$ cat src/rtl/adder_arbiter_pkg.sv
// Shared constants and helpers for the adder arbiter slice.
//   NUM_SIZE_DEF : default operand/sum width
//   id_width()   : requester-tag width, max(1, clog2(n))
//   REQ_*        : RV32I requester index assignments
package adder_arbiter_pkg;

    localparam int NUM_SIZE_DEF = 32;

    // RV32I requester slots on the shared adder
    localparam int REQ_PC  = 0;
    localparam int REQ_BR  = 1;
    localparam int REQ_ALU = 2;

    // A single requester still needs a 1-bit tag, so clamp at 1.
    function automatic int id_width(input int n);
        return (n <= 2) ? 1 : $clog2(n);
    endfunction

endpackage

$ cat src/rtl/adder.sv
// Signed two's-complement adder datapath, no carry-in.
//   dIn0, dIn1 : operands
//   sum        : dIn0 + dIn1 modulo 2^NUM_SIZE
//   overflow   : signed overflow of that addition
module adder #(
    parameter int NUM_SIZE = 32
) (
    input  logic [NUM_SIZE-1:0] dIn0,
    input  logic [NUM_SIZE-1:0] dIn1,
    output logic [NUM_SIZE-1:0] sum,
    output logic                overflow
);

    assign sum = dIn0 + dIn1;

    // Overflow only when both operands share a sign and the result flips it.
    assign overflow = (dIn0[NUM_SIZE-1] == dIn1[NUM_SIZE-1]) &&
                      (sum[NUM_SIZE-1] != dIn0[NUM_SIZE-1]);

endmodule

$ cat src/rtl/rr_arbiter.sv
// Combinational round-robin arbiter.
//   req      : request vector
//   rrPtr    : index searched first; search wraps modulo NUM_REQ
//   en       : when low no grant is issued
//   grant    : one-hot grant (all zero if none)
//   grantId  : encoded index of the granted requester (0 if none)
module rr_arbiter
    import adder_arbiter_pkg::*;
#(
    parameter  int NUM_REQ = 3,
    localparam int ID_W    = id_width(NUM_REQ)
) (
    input  logic [NUM_REQ-1:0] req,
    input  logic [ID_W-1:0]    rrPtr,
    input  logic               en,
    output logic [NUM_REQ-1:0] grant,
    output logic [ID_W-1:0]    grantId
);

    logic [ID_W-1:0] idx;
    logic            found;

    always_comb begin
        grant   = '0;
        grantId = '0;
        found   = 1'b0;
        idx     = '0;
        for (int k = 0; k < NUM_REQ; k++) begin
            idx = ID_W'((int'(rrPtr) + k) % NUM_REQ);
            if (en && !found && req[idx]) begin
                found      = 1'b1;
                grant[idx] = 1'b1;
                grantId    = idx;
            end
        end
    end

endmodule

$ cat src/rtl/adder_arbiter.sv
// Shares one signed adder between NUM_REQ requesters with round-robin
// arbitration and a single registered, ID-tagged response channel.
//   clk, rst          : clock, synchronous active-high reset
//   reqValid/reqReady : per-requester handshake (reqReady combinational)
//   reqA, reqB        : packed operands, requester i at [i*NUM_SIZE +: NUM_SIZE]
//   respValid/Ready   : response handshake
//   respId, respSum, respOverflow : registered result and owner tag
module adder_arbiter
    import adder_arbiter_pkg::*;
#(
    parameter  int NUM_SIZE = NUM_SIZE_DEF,
    parameter  int NUM_REQ  = 3,
    localparam int ID_W     = id_width(NUM_REQ)
) (
    input  logic                        clk,
    input  logic                        rst,
    input  logic [NUM_REQ-1:0]          reqValid,
    input  logic [NUM_REQ*NUM_SIZE-1:0] reqA,
    input  logic [NUM_REQ*NUM_SIZE-1:0] reqB,
    output logic [NUM_REQ-1:0]          reqReady,
    output logic                        respValid,
    input  logic                        respReady,
    output logic [ID_W-1:0]             respId,
    output logic [NUM_SIZE-1:0]         respSum,
    output logic                        respOverflow
);

    logic [NUM_SIZE-1:0] a_arr [NUM_REQ];
    logic [NUM_SIZE-1:0] b_arr [NUM_REQ];
    logic [NUM_REQ-1:0]  grant;
    logic [ID_W-1:0]     grant_id;
    logic [ID_W-1:0]     rrPtr;
    logic [NUM_SIZE-1:0] op_a;
    logic [NUM_SIZE-1:0] op_b;
    logic [NUM_SIZE-1:0] add_sum;
    logic                add_ovf;
    logic                can_accept;
    logic                accept;

    generate
        for (genvar gi = 0; gi < NUM_REQ; gi++) begin : g_unpack
            assign a_arr[gi] = reqA[gi*NUM_SIZE +: NUM_SIZE];
            assign b_arr[gi] = reqB[gi*NUM_SIZE +: NUM_SIZE];
        end
    endgenerate

    // The response slot frees up in the same cycle it is drained, which
    // is what gives back-to-back throughput.
    assign can_accept = ~respValid | respReady;

    rr_arbiter #(
        .NUM_REQ (NUM_REQ)
    ) u_arb (
        .req     (reqValid),
        .rrPtr   (rrPtr),
        .en      (can_accept & ~rst),
        .grant   (grant),
        .grantId (grant_id)
    );

    assign reqReady = grant;
    assign accept   = |grant;

    // One-hot AND-OR mux; defaults to zero when nothing is granted so the
    // adder inputs never carry X.
    always_comb begin
        op_a = '0;
        op_b = '0;
        for (int k = 0; k < NUM_REQ; k++) begin
            if (grant[k]) begin
                op_a = op_a | a_arr[k];
                op_b = op_b | b_arr[k];
            end
        end
    end

    adder #(
        .NUM_SIZE (NUM_SIZE)
    ) u_adder (
        .dIn0     (op_a),
        .dIn1     (op_b),
        .sum      (add_sum),
        .overflow (add_ovf)
    );

    always_ff @(posedge clk) begin
        if (rst) begin
            respValid    <= 1'b0;
            respSum      <= '0;
            respOverflow <= 1'b0;
            respId       <= '0;
            rrPtr        <= '0;
        end else if (accept) begin
            respValid    <= 1'b1;
            respSum      <= add_sum;
            respOverflow <= add_ovf;
            respId       <= grant_id;
            rrPtr        <= (grant_id == ID_W'(NUM_REQ - 1)) ? '0 : grant_id + 1'b1;
        end else if (respValid && respReady) begin
            respValid    <= 1'b0;
        end
    end

endmodule

$ cat config.mk
export PLATFORM = ihp-sg13g2
export DESIGN_NAME = adder_arbiter
export DESIGN_NICKNAME = d
export VERILOG_FILES = /design/src/rtl/adder_arbiter_pkg.sv /design/src/rtl/adder.sv /design/src/rtl/rr_arbiter.sv /design/src/rtl/adder_arbiter.sv
export SDC_FILE = /design/constraint.sdc
export NUM_CORES = 1
export LEC_CHECK = 0
export ABC_AREA = 1
export BUFFER_PORTS_ARGS = -buffer_cell sg13g2_buf_2
export CAP_MARGIN = 20
export CORE_UTILIZATION = 50
export DETAILED_ROUTE_END_ITERATION = 10
export PLACE_DENSITY = 0.95
export SYNTH_ARGS = -nofsm -noshare
export SYNTH_HDL_FRONTEND = slang
export SYNTH_SLANG_ARGS = --single-unit
$ cat constraint.sdc
create_clock -name clk -period 3.9 [get_ports clk]
set_input_delay 0.585 -clock clk [delete_from_list [all_inputs] [get_ports clk]]
set_output_delay 0.585 -clock clk [all_outputs]
set_load 0.02 [all_outputs]
After elaboration in Yosys (flattened, before gate mapping). Index checks and enable logic that the tools add are counted.

$add $sub $neg: 4. $mul: 0. Divide/modulo/power cells: 3. Magnitude comparators: 6. Eq/ne operators: 3. Shift operators: 0. Muxes and demuxes: 29. Bitwise operators: 10. Reduce and logical (&&, ||, !) cells: 14.

Operators with widths (number): two-way mux 32 bit (6); OR 32 bit (4); modulo 32 x 3 -> 32 bit (second input constant) (2); adder 32 bit (1); modulo 3 x 3 -> 32 bit (second input constant) (1); logical AND 1 bit (10); two-way mux 1 bit (10); less-than comparator 2 x 3 -> 1 bit (second input constant) (3); two-way mux 3 bit (3); two-way mux 2 bit (4); binary-select mux 1 bit (select 2 bit) (3); demux 1 bit (select 2 bit) (3); >= comparator 2 x 1 -> 1 bit (second input constant) (3); OR 3 bit (2); adder 2 x 1 -> 3 bit (second input constant) (1); adder 2 x 2 -> 3 bit (second input constant) (1); OR reduction 3 bit (1); adder 2 x 1 -> 2 bit (second input constant) (1); == test 2 bit (second input constant) (1); zero test 1 bit (2); NOT 1 bit (2); nonzero test 2 bit (1); bitwise AND 1 bit (1); == test 1 bit (1); 2 further kinds (2).

Bits in registers: 38. Latch bits: 0. RAM bits: 0. Bits in read-only memories: 0. Bits of input ports: 198. Output and inout bits: 39. Logic and storage cells: 74. Memories: 0.

Depth between registers and ports, before layout.
Depth in word-level cells: 21. Gate-level depth with buffers: 50. Mapped depth without buffers: 47.

Cells and area by module. From an unflattened synthesis, not the netlist that was laid out.

Cell total of the unflattened synthesis: 848. Area, all modules: 8948.6 um2.

By module, submodules not included: adder_arbiter (times used 1, cells each 524, area each 6036.5 um2, sequential area each 1861.6 um2); adder (times used 1, cells each 274, area each 2465.8 um2, sequential area each 0.0 um2); rr_arbiter (times used 1, cells each 50, area each 446.3 um2, sequential area each 0.0 um2).

Worst setup path before layout. Ideal clock, no wire load.

Kind: input port to flip-flop. From: in rst. To: reg respSum[31]. Library setup time: 0.118 ns. Arrival: 3.149 ns. Data required time: 3.782 ns. Setup slack: 0.633 ns. Cell stages on the path: 46. Buffers on the path: 3. Cells stage by stage: buf_8 > inv_1 > nand2_1 > nor3_2 > nand3_1 > nand3_1 > buf_4 > buf_16 > nand2_2 > nor2b_2 > nor2_1 > a21oi_2 > nand2_2 > nand3_1 > nand2_2 > nand3_1 > nand2_2 > nand3_1 > (+10 left out) > nand2_2 > nand2_2 > nand2_2 > nand2_2 > nand2_2 > nand2_2 > nand2_2 > nand3_1 > nand2_2 > nand2_2 > nand2_2 > nand2_2 > nand2_2 > nand2_2 > nand2_1 > nand2_2 > nor2b_2 > nor2b_2.

Longest elaborated chain between the ends: 18. Elaborated cells on any way between the ends: 28. Those cells by class: add/sub: 1; mux: 11; bitwise: 8; reduce/logical: 8.

RTL lines: start: declaration (RTL line adder_arbiter.sv:16) `input logic rst,`; NOT 1 bit (RTL line adder_arbiter.sv:56) `.en (can_accept & ~rst),`; bitwise AND 1 bit (RTL line adder_arbiter.sv:56); logical AND 1 bit (RTL line rr_arbiter.sv:30) `if (en && !found && req[idx]) begin`; two-way mux 1 bit (RTL line rr_arbiter.sv:30); zero test 1 bit (RTL line rr_arbiter.sv:30); logical AND 1 bit (2 in series) (RTL line rr_arbiter.sv:30); two-way mux 1 bit (RTL line rr_arbiter.sv:30); zero test 1 bit (RTL line rr_arbiter.sv:30); logical AND 1 bit (2 in series) (RTL line rr_arbiter.sv:30); two-way mux 3 bit (RTL line rr_arbiter.sv:30); two-way mux 32 bit (RTL line adder_arbiter.sv:70) `if (grant[k]) begin`; OR 32 bit, on equally long branches (RTL line adder_arbiter.sv:71, adder_arbiter.sv:72); two-way mux 32 bit (RTL line adder_arbiter.sv:70); OR 32 bit, on equally long branches (RTL line adder_arbiter.sv:71, adder_arbiter.sv:72); two-way mux 32 bit (RTL line adder_arbiter.sv:70); adder 32 bit (RTL line adder.sv:14) `assign sum = dIn0 + dIn1;`; end signal: assignment (RTL line adder_arbiter.sv:95) `respSum <= add_sum;`; end: declaration (RTL line adder_arbiter.sv:24) `output logic [NUM_SIZE-1:0] respSum,`.

Parallel ways exist; a longest one is shown, timed or not. A chain may end at the register's enable or synchronous reset.

Final worst setup path.
From: in reqValid[2]. To: reg respSum[31].

Longest elaborated chain between the ends: 18. Elaborated cells on any way between the ends: 32. Those cells by class: add/sub: 1; mux: 17; bitwise: 6; reduce/logical: 8.

RTL lines: start: declaration (RTL line adder_arbiter.sv:17) `input logic [NUM_REQ-1:0] reqValid,`; binary-select mux 1 bit (select 2 bit) (RTL line rr_arbiter.sv:30); two-way mux 1 bit (not written as such) (RTL line rr_arbiter.sv:30); logical AND 1 bit (RTL line rr_arbiter.sv:30); two-way mux 1 bit (RTL line rr_arbiter.sv:30); zero test 1 bit (RTL line rr_arbiter.sv:30); logical AND 1 bit (2 in series) (RTL line rr_arbiter.sv:30); two-way mux 1 bit (RTL line rr_arbiter.sv:30); zero test 1 bit (RTL line rr_arbiter.sv:30); logical AND 1 bit (2 in series) (RTL line rr_arbiter.sv:30); two-way mux 3 bit (*) (RTL line rr_arbiter.sv:30); two-way mux 32 bit (RTL line adder_arbiter.sv:70); OR 32 bit, on equally long branches (RTL line adder_arbiter.sv:71, adder_arbiter.sv:72); two-way mux 32 bit (RTL line adder_arbiter.sv:70); OR 32 bit, on equally long branches (RTL line adder_arbiter.sv:71, adder_arbiter.sv:72); two-way mux 32 bit (RTL line adder_arbiter.sv:70); adder 32 bit (RTL line adder.sv:14).

Mark *: on every way between the ends. The rest lies on a longest branch, timed or not. The select of a mux whose other input is x is not followed.

==> metrics <==
Fin Setup TNS 0 ns; Design Area, Final 9950 um2; total wire length 19.8 mm; CP endpoint kind flop; vias in the first global route 4869; largest net degree at the start of global routing 9; CTS Hold Bufs 0; Synth Warn # 1; Antenna diodes 0; initial antenna violation count 0; Avg Cell Area, Syn 11.6 um2; Final Slew Violations 0; Resized cells post-CTS 0; initial core utilization 50.9%; fmax 284 MHz; fin worst setup slack 0.377 ns; unrepaired setup endpoints after global routing no; Final Setup Violations 0; post-synth top area cell dfrbpq_1; Layout Cells excl Fill 947; input/output buffers 236; Yosys cell types 31; PD cells 336 nW/um2; Reg2Reg Setup Slack 0.41 ns; placed cell area 9730 um2; crit-path max cell delay 0.29 ns; CTS H-Tree Depth 3; core area 14700 um2; Final Skew 0.00549 ns; CTS tree built; area grow syn2layout 32.6%; Worst path slowest cell nand3_1; Mapped Cells 647; Seq/Total Area, Yosys 24.1%; most frequent cells in the layout buf_2, nand2_1, nand3_1, buf_1, a21oi_1; filler cell count in the final layout 834; DR pass1 iterations 4; max-fanout violation count 0; worst r2r src respId[0]; die area 24800 um2; Post-Syn Area 7510 um2; Yosys reg bits 37; min cycle time layout 3.52 ns; global-route wire length before repair 29.8 mm; Final Cycle Share 90.3%; I/O pin count 237; CTS root buffer buf_4; 1st-iter DRT viols 288; Peak VDD IR 7.57 mV; Slew headroom 79.5%; LEAKAGE 351 nW; WP data arrival 3.64 ns; Synth area leaders dfrbpq_1, nand2_1, a221oi_1; Vias/cell 5.14; global route overflow 0; run status completed; Well Taps 0; Vias 4868; Rows 32; measured slew at the worst slew-check pin 0.514 ns; residual DRC count 0; Longest Clk Path Bufs 2; Hold/Removal Path Class reg -> reg; Critical Path Source Type primary input; CTS Buf Count 9; Avg WL per Cell 20.9 um; crit-path max FO 7; routability congestion estimate 0.577; clock transition at the registers of the reported paths 0.04 ns; WHS Endpoint respSum[15]; hold_sp respSum[15]; Die Wd 158 um; Cell Count Post-Placement 926; worst-case reg-to-reg path depth 44; Layout Nets 1144; MaxCap Viol Count 0; ys flop type dfrbpq_1; Total Routing Usage GR 10.2%; Clock Sinks 37; Die Ht 158 um; Final ANT Viol Nets 0; data required time at the worst endpoint 4.01 ns; fraction of layout cells with a size suffix above 1 32.2%; DP HPWL 17.4 mm; worst r2r dst respSum[31]; WS Path Type in -> reg; later-pin clock latency in the skew report 0.22 ns; Worst path most repeated cell nand2_2; Synth top area share 24.1%; Hold Crit Depth 2; commonest non-fill, non-tap cell in the layout buf_2; final hold violation count 0; Placement Setup Slack 0.104 ns
-- cell type report --
type | count | area, um2 | share of cell area [%]
Sequential cell | 37 | 1810 | 18.2
Multi-Input combinational cell | 543 | 4990 | 50.2
Tie cell | 37 | 269 | 2.70
Clock buffer | 9 | 131 | 1.31
Clock inverter | 3 | 16.3 | 0.164
Timing Repair Buffer | 286 | 2550 | 25.6
Inverter | 32 | 187 | 1.88
-- how the worst max path moves through the flow --
stage,startpoint,to,slack (ns)
2_1_floorplan,rst,respSum[31],0.63
3_3_place_gp,reqValid[2],respSum[31],0.24
3_5_place_dp,reqValid[2],respSum[31],0.10
4_1_cts,reqValid[2],respSum[31],0.33
5_1_grt,respId[0],respSum[30],0.04
6_report,reqValid[2],respSum[31],0.38
-- worst max-delay path, delay by kind of cell --
| family | cells | cell delay, ns |
|---|---|---|
| buffers and inverters | 2 | 0.24 |
| AND/OR/NAND/NOR | 42 | 2.82 |
-- metrics by stage --
step	hold WS [ns]	utilization, %	total power, W
2_1_floorplan	0.337	-	0.00269
3_3_place_gp	0.292	66.0	0.00308
3_5_place_dp	0.295	66.0	0.00315
6_report	0.304	67.5	0.00334
4_1_cts	0.307	67.0	0.00333
5_1_grt	0.329	67.5	0.00367
-- registers in the layout (all words and copies together) (netlist names) --
name	cells
respId	2
respSum	32
respOverflow	1
rrPtr	1
respValid	1
-- power by group --
| part | switching, W | internal, W |
|---|---|---|
| sequential | 0.0000532 | 0.000732 |
| clock | 0.0000855 | 0.0000868 |
| combinational | 0.00140 | 0.000984 |
| total | 0.00154 | 0.00180 |
-- timing repair --
item / CTS / global route
endpoints found under the setup margin: 0 / 3
hold endpoints to repair: 0 / 0
setup buffers: 0 / 9
-- cell usage after synthesis (18+ instances only) --
master	instances
nor2_1	38
dfrbpq_1	37
buf_1	18
nand3_1	51
inv_1	29
nand2_2	39
and2_1	30
nand2b_1	33
a221oi_1	37
a21oi_1	42
nand2_1	196
nor2b_1	22
xor2_1	18
-- kinds of logic after synthesis --
kind of cell | count (synthesis) | synth area share, %
and+or+nand+nor | 426 | 47.3
AOI/OAI and AO/OA | 87 | 13.4
buffers and inverters | 66 | 9.28
DFF | 37 | 24.1
xor gates and xnor gates | 30 | 5.80
other | 1 | 0.0967
-- metal layers --
| layer | up-vias | track usage (%) | wire length (um) |
|---|---|---|---|
| Metal5 | - | 0 | 0 |
| Metal4 | 0 | 0 | 704 |
| Metal3 | 109 | 15.1 | 7740 |
| Metal2 | 2060 | 27.1 | 11400 |
| Metal1 | 2699 | - | - |
Power figures use the tool's default switching activity.
